`src/rtl/agc_arith_pkg.sv`:
```
// Shared encodings for the arithmetic-unit slices: read-bus selects,
// write-strobe bit positions and G load modes.
package agc_arith_pkg;

  // Read-bus select codes
  typedef enum logic [2:0] {
    RD_NONE = 3'd0,
    RD_A    = 3'd1,
    RD_L    = 3'd2,
    RD_Q    = 3'd3,
    RD_Z    = 3'd4,
    RD_B    = 3'd5,
    RD_G    = 3'd6,
    RD_SUM  = 3'd7
  } rd_sel_e;

  // Bit positions inside the wr_en strobe vector
  localparam int WR_A     = 0;
  localparam int WR_L     = 1;
  localparam int WR_Q     = 2;
  localparam int WR_Z     = 3;
  localparam int WR_B     = 4;
  localparam int WR_G     = 5;
  localparam int WR_COUNT = 6;

  // G load modes; code 3 behaves like a straight load
  typedef enum logic [1:0] {
    G_STRAIGHT  = 2'd0,
    G_SHIFT_R   = 2'd1,
    G_CYCLE_L   = 2'd2,
    G_STRAIGHT3 = 2'd3
  } g_mode_e;

endpackage

```
`src/rtl/agc_slice_adder.sv`:
```
// WIDTH-bit unsigned adder with carry in and carry out. The ones'-complement
// end-around carry is closed by the parent through a register, never here.
module agc_slice_adder #(
  parameter int WIDTH = 4
) (
  input  logic [WIDTH-1:0] x,
  input  logic [WIDTH-1:0] y,
  input  logic             ci,
  output logic [WIDTH-1:0] sum,
  output logic             co
);

  // Zero-extend all operands so the carry lands in the extra bit
  assign {co, sum} = {1'b0, x} + {1'b0, y} + {{WIDTH{1'b0}}, ci};

endmodule

```
`src/rtl/agc_arith_slice.sv`:
```
// One WIDTH-bit slice of the central registers, adder input registers,
// slice adder, read-bus mux and G shifter. The top-of-word instance also
// carries the sticky overflow latch and the end-around-carry register.
module agc_arith_slice
  import agc_arith_pkg::*;
#(
  parameter int WIDTH  = 4,
  parameter bit IS_TOP = 1'b0
) (
  input  logic                clk,
  input  logic                rst,
  input  logic [WIDTH-1:0]    wl_in,
  input  logic                wl_lo_in,
  input  logic                wl_hi_in,
  input  logic [WR_COUNT-1:0] wr_en,
  input  logic                wr_src,
  input  logic [1:0]          g_mode,
  input  logic                x_load,
  input  logic                y_load,
  input  logic                clr_xy,
  input  logic                ci,
  input  logic                eac_cap,
  input  logic                ovf_clr,
  input  logic [2:0]          rd_sel,
  output logic [WIDTH-1:0]    rd_out,
  output logic [WIDTH-1:0]    sum,
  output logic                co,
  output logic                g_par,
  output logic                eac_q,
  output logic                ovf_pos,
  output logic                ovf_neg
);

  logic [WIDTH-1:0] a_q, l_q, q_q, z_q, b_q, g_q;
  logic [WIDTH-1:0] x_q, y_q;
  logic [WIDTH-1:0] wr_data;
  logic [WIDTH-1:0] g_next;

  agc_slice_adder #(.WIDTH(WIDTH)) u_adder (
    .x  (x_q),
    .y  (y_q),
    .ci (ci),
    .sum(sum),
    .co (co)
  );

  assign wr_data = wr_src ? sum : wl_in;

  // G load value: straight, shift right with fill from above, or cycle left with fill from below
  always_comb begin
    // NOTE: give every always_comb output a default first so no path can infer a latch.
    g_next = wr_data;
    case (g_mode_e'(g_mode))
      G_SHIFT_R: g_next = {wl_hi_in, wr_data[WIDTH-1:1]};
      G_CYCLE_L: g_next = {wr_data[WIDTH-2:0], wl_lo_in};
      default:   g_next = wr_data;
    endcase
  end

  // Central registers load the shared write data under their own strobes
  always_ff @(posedge clk or negedge rst) begin
    if (!rst) begin
      a_q <= '0;
      l_q <= '0;
      q_q <= '0;
      z_q <= '0;
      b_q <= '0;
      g_q <= '0;
    end else begin
      // NOTE: sequential state uses non-blocking assignments so every register samples pre-edge values.
      if (wr_en[WR_A]) a_q <= wr_data;
      if (wr_en[WR_L]) l_q <= wr_data;
      if (wr_en[WR_Q]) q_q <= wr_data;
      if (wr_en[WR_Z]) z_q <= wr_data;
      if (wr_en[WR_B]) b_q <= wr_data;
      if (wr_en[WR_G]) g_q <= g_next;
    end
  end

  // Adder inputs: a load beats a clear, so clear-then-write fits in one cycle
  always_ff @(posedge clk or negedge rst) begin
    if (!rst) begin
      x_q <= '0;
      y_q <= '0;
    end else begin
      if (x_load)      x_q <= wl_in;
      else if (clr_xy) x_q <= '0;
      if (y_load)      y_q <= wl_in;
      else if (clr_xy) y_q <= '0;
    end
  end

  // Read-bus mux from current state
  always_comb begin
    rd_out = '0;
    case (rd_sel_e'(rd_sel))
      RD_A:    rd_out = a_q;
      RD_L:    rd_out = l_q;
      RD_Q:    rd_out = q_q;
      RD_Z:    rd_out = z_q;
      RD_B:    rd_out = b_q;
      RD_G:    rd_out = g_q;
      RD_SUM:  rd_out = sum;
      default: rd_out = '0;
    endcase
  end

  assign g_par = ^g_q;

  generate
    if (IS_TOP) begin : g_top
      logic eac_r, ovf_pos_r, ovf_neg_r;
      logic set_pos, set_neg;

      // The two sign bits of a sum written into A disagree on overflow
      assign set_pos = wr_en[WR_A] & wr_src & (sum[WIDTH-1:WIDTH-2] == 2'b01);
      assign set_neg = wr_en[WR_A] & wr_src & (sum[WIDTH-1:WIDTH-2] == 2'b10);

      // End-around carry capture and sticky overflow flags; a set beats a clear
      always_ff @(posedge clk or negedge rst) begin
        if (!rst) begin
          eac_r     <= 1'b0;
          ovf_pos_r <= 1'b0;
          ovf_neg_r <= 1'b0;
        end else begin
          if (eac_cap)     eac_r <= co;
          else if (clr_xy) eac_r <= 1'b0;
          if (set_pos)      ovf_pos_r <= 1'b1;
          else if (ovf_clr) ovf_pos_r <= 1'b0;
          if (set_neg)      ovf_neg_r <= 1'b1;
          else if (ovf_clr) ovf_neg_r <= 1'b0;
        end
      end

      assign eac_q   = eac_r;
      assign ovf_pos = ovf_pos_r;
      assign ovf_neg = ovf_neg_r;
    end else begin : g_mid
      // Lower slices ignore the top-only controls
      logic unused_top_ctrl;
      assign unused_top_ctrl = eac_cap ^ ovf_clr;
      assign eac_q   = 1'b0;
      assign ovf_pos = 1'b0;
      assign ovf_neg = 1'b0;
    end
  endgenerate

endmodule

```
`config.mk`:
```
export PLATFORM = ihp-sg13g2
export DESIGN_NAME = agc_arith_slice
export DESIGN_NICKNAME = d
export VERILOG_FILES = /design/src/rtl/agc_arith_pkg.sv /design/src/rtl/agc_slice_adder.sv /design/src/rtl/agc_arith_slice.sv
export SDC_FILE = /design/constraint.sdc
export NUM_CORES = 1
export LEC_CHECK = 0
export ABC_CLOCK_PERIOD_IN_PS = 3400
export BUFFER_PORTS_ARGS = -buffer_cell sg13g2_buf_2
export CAP_MARGIN = 10
export CORE_MARGIN = 18
export CORE_UTILIZATION = 30
export DETAILED_ROUTE_END_ITERATION = 7
export HOLD_SLACK_MARGIN = 0.08
export PLACE_DENSITY = 0.56
export SYNTH_ARGS = -nofsm -noshare
export SYNTH_HDL_FRONTEND = slang
export SYNTH_HIERARCHICAL = 1
export SYNTH_SLANG_ARGS = --single-unit
```
`constraint.sdc`:
```
create_clock -name clk -period 3.4 [get_ports clk]
set_input_delay 0.68 -clock clk [delete_from_list [all_inputs] [get_ports clk]]
set_output_delay 0.68 -clock clk [all_outputs]
set_load 0.03 [all_outputs]
```
Word level (Yosys, flattened, before mapping)
Index checks and enable logic that the tools add are counted.
{"block": "classes", "n_addsub": 2, "muxes": 6, "n_reduce_logical": 3, "n_eq_ne": 9}
{"operator": "4-bit case mux with 7 select lines", "count": 1}
{"operator": "4-bit 2-to-1 mux", "count": 4}
{"operator": "3-bit == test, second input constant", "count": 4}
{"operator": "4-bit case mux with 2 select lines", "count": 1}
{"operator": "3-bit by 2-bit == test with 1-bit output, second input constant", "count": 2}
{"operator": "4-bit by 4-bit adder with 5-bit output", "count": 1}
{"operator": "5-bit by 1-bit adder with 5-bit output", "count": 1}
{"operator": "2-bit nonzero test", "count": 2}
{"operator": "4-bit parity", "count": 1}
{"operator": "3-bit by 1-bit == test with 1-bit output, second input constant", "count": 1}
{"operator": "2-bit by 1-bit == test with 1-bit output, second input constant", "count": 1}
{"operator": "2-bit == test, second input constant", "count": 1}
{"block": "word_totals", "in_bits": 26, "register_bits": 32, "word_cells": 28, "output_inout_bits": 13}

Logic depth before layout (Yosys ltp)
Gate-level depths: netlist of the first run.
{"block": "depth", "word_depth": 4, "ltp_mapped": 8, "ltp_nobuf": 8}

Hierarchy
The synthesis of the first run kept the hierarchy.
{"module": "agc_arith_slice", "n_inst": 1, "seq_area_each_um2": 1567.6, "area_per_inst_um2": 3131.2, "cells_per_inst": 181}
{"module": "agc_slice_adder", "n_inst": 1, "seq_area_each_um2": 0.0, "area_per_inst_um2": 243.1, "cells_per_inst": 21}

Least setup slack after synthesis of the first run
No wires, ideal clock.
{"block": "synth_path", "path_kind": "in2out", "start": "input port ci", "end": "output port rd_out[3]", "arrival_ns": 1.761, "cell_stages": 7, "path_buffers": 0, "path_slack_ns": 0.959, "required_time_ns": 2.720, "cell_sequence": "a21oi_2 nor3_2 o21ai_1 xnor2_1 mux2_1 a22oi_1 o21ai_1"}
{"block": "synth_between", "elab_chain_len": 2}
{"element": "start: declaration", "line": "agc_arith_slice.sv:21", "rtl": "input logic ci,"}
{"element": "5-bit by 1-bit adder with 5-bit output", "line": "agc_slice_adder.sv:14", "rtl": "assign {co, sum} = {1'b0, x} + {1'b0, y} + {{WIDTH{1'b0}}, ci};"}
{"element": "via sum[3]", "line": "agc_arith_slice.sv:26", "rtl": "output logic [WIDTH-1:0] sum,"}
{"element": "4-bit case mux with 7 select lines", "line": "agc_arith_slice.sv:96", "rtl": "case (rd_sel_e'(rd_sel))"}
{"element": "end: declaration", "line": "agc_arith_slice.sv:25", "rtl": "output logic [WIDTH-1:0] rd_out,"}
The timed path passes the listed nets, and every way through them passes these cells.

Worst setup path in the final report of the first run
{"block": "layout_path", "start": "input port ci", "end": "output port rd_out[3]"}
{"block": "layout_between", "elab_chain_len": 2}
{"element": "5-bit by 1-bit adder with 5-bit output", "line": "agc_slice_adder.sv:14"}
{"element": "4-bit case mux with 7 select lines", "line": "agc_arith_slice.sv:96"}
No other way between the ends.

==> results.json, run 1 <==
{
  "hpwl_um": 5150,
  "crit_fanout": 5,
  "die_area_sq_um": 20200,
  "cts_max_level": 3,
  "status": "finished clean",
  "yosysSeqAreaShare": 0.465,
  "max_freq_ghz": 0.396,
  "hold_end": "b_q[0]",
  "critPathSlowestCell": "xnor2_1",
  "synth_top_area_share": 0.465,
  "synth_area_sq_um": 3370,
  "cp_data_arrival_time_ns": 1.84,
  "ys.flop_type": "dfrbpq_1",
  "min-delay-path-class": "flip-flop to flip-flop",
  "nNetsFinal": 276,
  "r2r_slack_ns": 1.92,
  "synth.area.mux_share": 0.0882,
  "r2r_end": "g_q[3]",
  "cts_setup_buffers": 0,
  "postCtsHoldBufs": 0,
  "power.density_nw_per_um2": 254,
  "routedWlPerCell_um": 26.5,
  "slew_viol_final": 0,
  "fp.dieH_um": 142,
  "cts.sinks": 32,
  "drc_errors": 0,
  "nFillCells": 730,
  "grt.total_usage": 0.0485,
  "regArea_sq_um": 1570,
  "vias": 1540,
  "holdWs_ns": 0.305,
  "path_clk_slew_ns": 0.04,
  "min_period_ns": 2.52,
  "yosys_warnings": 4,
  "drt_wl_total_um": 6580,
  "endpoint_kind": "output port",
  "ys_ff_latch": 32,
  "synthXorXnorAreaFrac": 0.0473,
  "min_from": "b_q[0]",
  "finalPower_mw": 0.956,
  "multi_input_area_sq_um": 1590,
  "setup_violations": 0,
  "syn_inst": 202,
  "cts-root-buf": "buf_4",
  "portBuffers": 33,
  "ios": 39,
  "setup_tns_ns": 0,
  "n_antenna_cell": 0,
  "whs_path_depth": 2,
  "synth-compound-area-share": 0.176,
  "n_tap_cell": 0,
  "drive_gt1_frac": 0.198,
  "maxSlewHeadroom": 0.851,
  "grt_overflow_total": 0,
  "reg2reg_depth": 7,
  "synth_area_leader_cell": "dfrbpq_1",
  "syn-mean-instance-area_sq_um": 16.7,
  "rows": 27,
  "cap_violations": 0,
  "synthTopCellsByArea": "dfrbpq_1 (46%), a21oi_1 (8.6%), nor2_1 (6.0%)",
  "final_common_cell": "buf_2",
  "drtPass1Iterations": 4,
  "critPathBufInv": 2,
  "rsz0062_at_grt": "no",
  "critPathLaunchType": "input port",
  "required_ns": 2.72,
  "clock_path_buffers": 2,
  "grt_pass1_wl_um": 10600,
  "worstPathCellList": "buf_2, a21oi_2, nor3_2, o21ai_1, xnor2_1, mux2_1, a22oi_1, o21ai_1, buf_2",
  "yosysUniqueCellTypes": 32,
  "grt_pass1_vias": 1643,
  "path_delay_family": "compound AO/OA/AOI/OAI gates",
  "initial_core_util": 0.313,
  "first_iter_violations": 76,
  "worstSkewPairLatency_ns": 0.22,
  "fin_crit_sh": 0.742,
  "area_growth_syn_to_layout_pct": 11.5,
  "critical_path_class": "input port to output port",
  "synth_comb_area_leader": "compound AO/OA/AOI/OAI gates",
  "place_congestion": 0.510,
  "fin_skew_ns": 0.00297,
  "drv_fanout": 0,
  "synthSimpleGateAreaFrac": 0.160,
  "finalHoldViolCount": 0,
  "p_leak_nw": 450,
  "peakVddDrop_uv": 1400,
  "tritoncts": "done",
  "antenna_found_initial": 0,
  "cpPeakStageDelay_ns": 0.29,
  "chipWidth_um": 142,
  "postRouteAntennaNets": 0,
  "r2r_start": "y_q[1]",
  "viasPerCell": 6.21,
  "core_sq_um": 10800,
  "post_cts_resized": 0,
  "final_cell_mix": "buf_2 (33), a21oi_1 (32), dfrbpq_1 (32)",
  "cts_inserted_buffers": 9,
  "grt_max_degree": 9,
  "tightest_slew_ns": 0.374
}
[cell families after synthesis]
group           count (synthesis)
compound gates                 60
buf+inv                        22
flops                          32
mux                            14
simple gates                   62
other cells                     1
xor+xnor                       11
[cells in the mapped netlist, types with 2 or more instances]
master    number
a21oi_1       32
dfrbpq_1      32
nor2_1        28
a22oi_1       14
inv_1         13
mux2_1        10
nor2b_1        9
o21ai_1        8
xnor2_1        8
nand2_1        5
a21o_1         4
nand2b_1       4
buf_1          3
nand3_1        3
nand3b_1       3
or2_1          3
xor2_1         3
buf_2          2
buf_4          2
mux2_2         2
mux4_1         2
nor2_2         2
[worst max path at each step]
stage          slack (ns)        end  depth (start not counted)  startpoint
2_1_floorplan        0.96  rd_out[3]                          7          ci
3_3_place_gp         0.89  rd_out[3]                          9          ci
3_5_place_dp         0.88  rd_out[3]                          9          ci
4_1_cts              0.88  rd_out[3]                          9          ci
5_1_grt              0.78  rd_out[3]                          9          ci
6_report             0.88  rd_out[3]                          9          ci
[report_power, final]
part	switching, mW	internal (mW)	total [mW]
combinational	0.112	0.0815	0.193
clock	0.0857	0.0965	0.183
sequential	0.0211	0.559	0.580
total	0.218	0.737	0.956
[flip-flops by register name (all words and copies together), names as in the netlist]
register,flops
b_q,4
x_q,4
z_q,4
g_q,4
a_q,4
y_q,4
q_q,4
l_q,4
[per-stage QoR]
stage	worst slack, ns	utilization	instance area, sq um	instances
finish	0.878	0.349	3760	248
global placement	0.893	0.337	3630	239
CTS	0.879	0.349	3760	248
floorplan	0.959	-	3390	204
detailed placement	0.884	0.337	3630	239
global route	0.784	0.349	3760	248
[final cells by class]
type / instances / share of cell area
Clock buffer: 9 / 0.0347
Timing Repair Buffer: 44 / 0.101
Sequential cell: 32 / 0.417
Inverter: 13 / 0.0188
Tie cell: 3 / 0.00579
Multi-Input combinational cell: 147 / 0.423
[worst reg2reg max path: cells and delay by family (launching register included)]
family / cells / stage delay, ns
XOR/XNOR: 1 / 0.24
AO/OA/AOI/OAI: 2 / 0.38
AND/OR/NAND/NOR: 4 / 0.49
flip-flops: 1 / 0.24
[layer usage]
layer / share of wire / up-vias / wire (um) / track usage
Metal1: - / 825 / - / -
Metal5: 0 / - / 0 / 0
Metal4: 0.0068 / 0 / 45 / 0
Metal3: 0.43 / 12 / 2820 / 0.0771
Metal2: 0.57 / 703 / 3720 / 0.122
Note: power is estimated with default switching activity, not from simulation.
==> run 2, diff against run 1 <==
Settings changed: ABC_AREA set to 1, ABC_CLOCK_PERIOD_IN_PS 3400 to 2100, PLACE_DENSITY 0.56 to 0.58.
Clock period 3.4 ns to 2.1 ns, I/O delays scaled along.
==> run 2 against run 1 <==
Sequential cell count unchanged. Sequential power up 66%. Critical path depth up 4. Count of clock-buffer cells in the layout unchanged. Worst hold slack better by 0.012 ns. Design area up 1.4%. Synthesized area up 0.86%. Sequential share of layout area down 0.59 points. Cell count up 7.7%. Clock power up 60%. Critical path type unchanged. Critical endpoint unchanged. Largest power group unchanged.
==> results.json, run 2 <==
{
  "vias": 1471,
  "worstSkewPairLatency_ns": 0.22,
  "synthTopCellsByArea": "dfrbpq_1 (46%), nand2_1 (15%), mux2_1 (10%)",
  "crit_fanout": 3,
  "r2r_start": "y_q[0]",
  "antenna_found_initial": 0,
  "pwr-share-comb": 0.189,
  "routedWlPerCell_um": 23.4,
  "fin_skew_ns": 0.00231,
  "setup_violations": 0,
  "busiest_layer": "Metal2",
  "critPathBufInv": 3,
  "grt_pass1_wl_um": 9720,
  "cp_data_arrival_time_ns": 1.38,
  "pwr-share-seq": 0.622,
  "min_period_ns": 1.80,
  "status": "finished clean",
  "core_sq_um": 10800,
  "cts_max_level": 3,
  "drv_fanout": 0,
  "clock_path_buffers": 2,
  "post_cts_resized": 0,
  "tritoncts": "done",
  "peakVddDrop_uv": 4420,
  "cts.sinks": 32,
  "maxSlewHeadroom": 0.914,
  "p_sw_mw": 0.341,
  "final_cell_mix": "nand2_1 (69), buf_2 (33), dfrbpq_1 (32)",
  "tightest_slew_ns": 0.215,
  "final_common_cell": "nand2_1",
  "grt_pass1_vias": 1572,
  "regArea_sq_um": 1570,
  "setup.worst_path.start": "ci",
  "postCtsHoldBufs": 0,
  "drive_gt1_frac": 0.225,
  "min-delay-path-class": "flip-flop to flip-flop",
  "finalHoldViolCount": 0,
  "stdcell_count": 267,
  "switching_share": 0.220,
  "cts_setup_buffers": 0,
  "portBuffers": 33,
  "p_int_mw": 1.21,
  "initial_core_util": 0.314,
  "viasPerCell": 5.51,
  "n_antenna_cell": 0,
  "grt_util_metal3": 0.0709,
  "multi_input_area_sq_um": 1650,
  "min_from": "l_q[3]",
  "critPathLaunchType": "input port",
  "yosysSeqAreaShare": 0.461,
  "power.density_nw_per_um2": 406,
  "synth_area_sq_um": 3400,
  "cpPeakStageDelay_ns": 0.12,
  "postRouteAntennaNets": 0,
  "syn-mean-instance-area_sq_um": 15.3,
  "drt_wl_total_um": 6250,
  "yosys-top-cells-count": "nand2_1 (69), dfrbpq_1 (32), mux2_1 (19)",
  "drtPass1Iterations": 4,
  "p_leak_nw": 449,
  "synth.most_common_cell": "nand2_1",
  "nFillCells": 734,
  "use_metal2": 0.117,
  "use_metal4": 0,
  "nNetsFinal": 295,
  "cts_inserted_buffers": 9,
  "first_iter_violations": 72,
  "ys_ff_latch": 32,
  "critPathSlowestCell": "o21ai_1",
  "yosysUniqueCellTypes": 22,
  "chipWidth_um": 143,
  "cpMostUsedCell": "nand2_1",
  "fin_crit_sh": 0.858,
  "required_ns": 1.68,
  "ys.flop_type": "dfrbpq_1",
  "n_tap_cell": 0,
  "path_clk_slew_ns": 0.03,
  "critical_path_class": "input port to output port",
  "setup_tns_ns": 0,
  "slew_viol_final": 0,
  "cts-root-buf": "buf_4",
  "grt_max_degree": 9,
  "synth_area_leader_cell": "dfrbpq_1",
  "fp.dieH_um": 143,
  "ios": 39,
  "rows": 27,
  "endpoint_kind": "output port",
  "grt_overflow_total": 0,
  "cap_violations": 0,
  "yosys_warnings": 4,
  "grt.total_usage": 0.0456,
  "area_growth_syn_to_layout_pct": 12.1,
  "dp_cells": 258,
  "path_delay_family": "simple AND/OR/NAND/NOR gates",
  "place_congestion": 0.473,
  "synth_top_area_share": 0.461,
  "drc_errors": 0,
  "worstPathCellList": "buf_2, inv_4, o21ai_1, nand2_1, nand2_2, nand2_2, nand3_1, nand2_1, nand2_1, nand2_1, nor2_1, nand2_1, buf_2",
  "clock_power_share": 0.189,
  "hpwl_um": 4960,
  "max_freq_ghz": 0.555,
  "syn_inst": 222,
  "rsz0062_at_grt": "no",
  "die_area_sq_um": 20300
}
run 2: cell count changes after synthesis, sizes merged, moves of 4 or more:
cell / change
a21o: -4
a21oi: -33
a22oi: -14
buf: -4
inv: +4
mux2: +7
nand2: +72
nand3: +10
nand4: +6
nor2: -14
xnor2: -4
run 2: path summary, 6_finish.rpt:
kind / endpoint / slack (ns) / depth (start not counted)
min in group asynchronous: a_q[2] / 0.42 / 1
hold / removal: l_q[3] / 0.32 / 1
max in group asynchronous: g_q[2] / 1.18 / 3
hold reg to reg: l_q[3] / 0.32 / 1
setup reg to reg: g_q[2] / 0.81 / 13
setup / recovery: rd_out[3] / 0.30 / 13
run 2: metrics by stage:
| stage | util | setup WS (ns) | total power [mW] | cell area [sq um] | hold WS [ns] |
|---|---|---|---|---|---|
| floorplan | - | 0.359 | 1.16 | 3420 | 0.278 |
| finish | 0.352 | 0.299 | 1.55 | 3820 | 0.317 |
| global placement | 0.340 | 0.284 | 1.27 | 3690 | 0.310 |
| detailed placement | 0.340 | 0.286 | 1.27 | 3690 | 0.310 |
| global route | 0.352 | 0.159 | 1.62 | 3820 | 0.332 |
| CTS | 0.352 | 0.286 | 1.56 | 3820 | 0.320 |
run 2: worst reg2reg max path, delay by kind of cell, from the launching register on:
family / cells / stage delay (ns)
AO/OA/AOI/OAI: 1 / 0.12
flip-flops: 1 / 0.20
AND/OR/NAND/NOR: 12 / 0.83
run 2: final cells by class:
cell class / count / share of cell area
clock buffers: 9 / 0.0342
inverters: 17 / 0.0281
multi-input cells: 167 / 0.431
flip-flops and latches: 32 / 0.411
tie cells: 3 / 0.00571
repair buffers: 39 / 0.0899
run 2: power by group through the flow:
| stage | Sequential (mW) | Combinational, mW | Clock [mW] |
|---|---|---|---|
| CTS | 0.965 | 0.298 | 0.297 |
| floorplan | 0.961 | 0.200 | 0 |
| detailed placement | 0.973 | 0.296 | 0 |
| global route | 0.974 | 0.325 | 0.323 |
| global placement | 0.972 | 0.295 | 0 |
| finish | 0.964 | 0.292 | 0.293 |
run 2: kinds of logic after synthesis:
group | count (synthesis) | synth area share
xor+xnor | 10 | 0.0426
other cells | 1 | 0.00213
simple gates | 128 | 0.313
mux | 19 | 0.101
compound gates | 10 | 0.0267
buf+inv | 22 | 0.0538
flops | 32 | 0.461
run 2: layer usage:
layer	vias to the layer above	routed length, um
Metal2	629	3430
Metal1	826	-
Metal3	16	2760
Metal4	0	54
Metal5	-	0
==> run 3, diff against run 2 <==
Settings changed: CELL_PAD_IN_SITES_DETAIL_PLACEMENT set to 0, CELL_PAD_IN_SITES_GLOBAL_PLACEMENT set to 1, PLACE_DENSITY 0.58 to 0.69.
==> run 3 against run 2 <==
Sequential cell count did not move. Fmax is 0.38% higher. Clock skew is 0.0036 ns higher. Cell count did not move. Global-route usage increased by 0.090 points. Count of clock-buffer cells in the layout unchanged. Critical path type unchanged. Highest routed layer unchanged.
==> results.json, run 3 (synthesis results as in run 2) <==
{
  "tritoncts": "done",
  "fin_crit_sh": 0.854,
  "rsz0062_at_grt": "no",
  "clock_path_buffers": 2,
  "power.density_nw_per_um2": 407,
  "setup_tns_ns": 0,
  "drc_errors": 0,
  "path_clk_slew_ns": 0.04,
  "final_cell_mix": "nand2_1 (69), buf_2 (34), dfrbpq_1 (32)",
  "cp_data_arrival_time_ns": 1.37,
  "worstPathCellList": "buf_2, inv_4, o21ai_1, nand2_1, nand2_2, nand2_2, nand3_1, nand2_1, nand2_1, nand2_1, nor2_1, nand2_1, buf_2",
  "status": "finished clean",
  "postCtsHoldBufs": 0,
  "fin_skew_ns": 0.00593,
  "slew_viol_final": 0,
  "peakVddDrop_uv": 3370,
  "endpoint_kind": "output port",
  "cts_max_level": 3,
  "grt.total_usage": 0.0465,
  "postPlaceCellArea_sq_um": 3690,
  "metal2Wirelength_um": 3610,
  "p_leak_nw": 452,
  "metal3WireLength_um": 2850,
  "portBuffers": 33,
  "routedWlPerCell_um": 24.3,
  "cts_inserted_buffers": 9,
  "n_tap_cell": 0,
  "n_antenna_cell": 0,
  "grt_max_degree": 9,
  "cpPeakStageDelay_ns": 0.13,
  "crit_fanout": 3,
  "core_sq_um": 10800,
  "finalHoldViolCount": 0,
  "setup_violations": 0,
  "post_cts_resized": 0,
  "critPathBufInv": 3,
  "nFillCells": 727,
  "tightest_slew_ns": 0.229,
  "cts.sinks": 32,
  "grt_pass1_wl_um": 9840,
  "cap_violations": 0,
  "antenna_found_initial": 0,
  "worstSkewPairLatency_ns": 0.23,
  "min-delay-path-class": "flip-flop to flip-flop",
  "vias": 1463,
  "fin_area_sq_um": 3820,
  "drive_gt1_frac": 0.228,
  "fp.dieH_um": 143,
  "ios": 39,
  "final_common_cell": "nand2_1",
  "cpMostUsedCell": "nand2_1",
  "holdWs_ns": 0.306,
  "path_delay_family": "simple AND/OR/NAND/NOR gates",
  "stdcell_count": 267,
  "critPathLaunchType": "input port",
  "drtPass1Iterations": 4,
  "wl_metal4_um": 36,
  "dp_cells": 258,
  "maxSlewHeadroom": 0.908,
  "pre_cts_slack_ns": 0.277,
  "initial_core_util": 0.314,
  "rows": 27,
  "first_iter_violations": 75,
  "viasPerCell": 5.48,
  "area_growth_syn_to_layout_pct": 12.2,
  "postRouteAntennaNets": 0,
  "max_freq_ghz": 0.557,
  "chipWidth_um": 143,
  "drt_wl_total_um": 6490,
  "critical_path_class": "input port to output port",
  "required_ns": 1.68,
  "min_period_ns": 1.79,
  "cts-root-buf": "buf_4",
  "die_area_sq_um": 20300,
  "grt_overflow_total": 0,
  "hpwl_um": 5130,
  "setup_ws_ns": 0.306,
  "cts_setup_buffers": 0,
  "grt_pass1_vias": 1581,
  "drv_fanout": 0,
  "nNetsFinal": 295,
  "critPathSlowestCell": "o21ai_1",
  "place_congestion": 0.478
}
==> run 3: cell type report <==
cell class	count	area [sq um]	share of cell area
Tie cell	3	21.8	0.00570
Sequential cell	32	1570	0.411
Multi-Input combinational cell	167	1650	0.431
Clock buffer	9	131	0.0342
Inverter	17	107	0.0280
Timing Repair Buffer	39	345	0.0903
==> run 3: final timing paths <==
kind,start,endpoint,slack [ns],cells past startpoint
min reg2reg,b_q[2],b_q[2],0.31,2
max,ci,rd_out[3],0.31,13
min,b_q[2],b_q[2],0.31,2
min in group asynchronous,rst,q_q[2],0.44,1
max in group asynchronous,rst,a_q[3],1.36,2
max reg2reg,y_q[0],g_q[2],0.82,13
==> run 3: per-stage QoR <==
stage                     total power [mW]  utilization
final                                 1.55        0.353
after global routing                  1.62        0.353
after CTS                             1.57        0.353
after detailed placement              1.27        0.341
after global placement                1.27        0.341
after floorplan                       1.16            -
==> run 3: power by group <==
part           total (mW)  switching (mW)  internal (mW)
Clock               0.297           0.140          0.156
Combinational       0.295           0.172          0.123
Sequential          0.963          0.0342          0.929
==> run 3: metal layers <==
layer | track usage | share of wire | up-vias
Metal1 | - | - | 828
Metal2 | 0.114 | 0.56 | 627
Metal3 | 0.0760 | 0.44 | 8
Metal4 | 0 | 0.0055 | 0
Metal5 | 0 | 0 | -
==> run 3: tightest hold or removal path, cell delays in order (launching register included) <==
cell,delay (ns)
dfrbpq_1,0.17
inv_1,0.05
o21ai_1,0.06
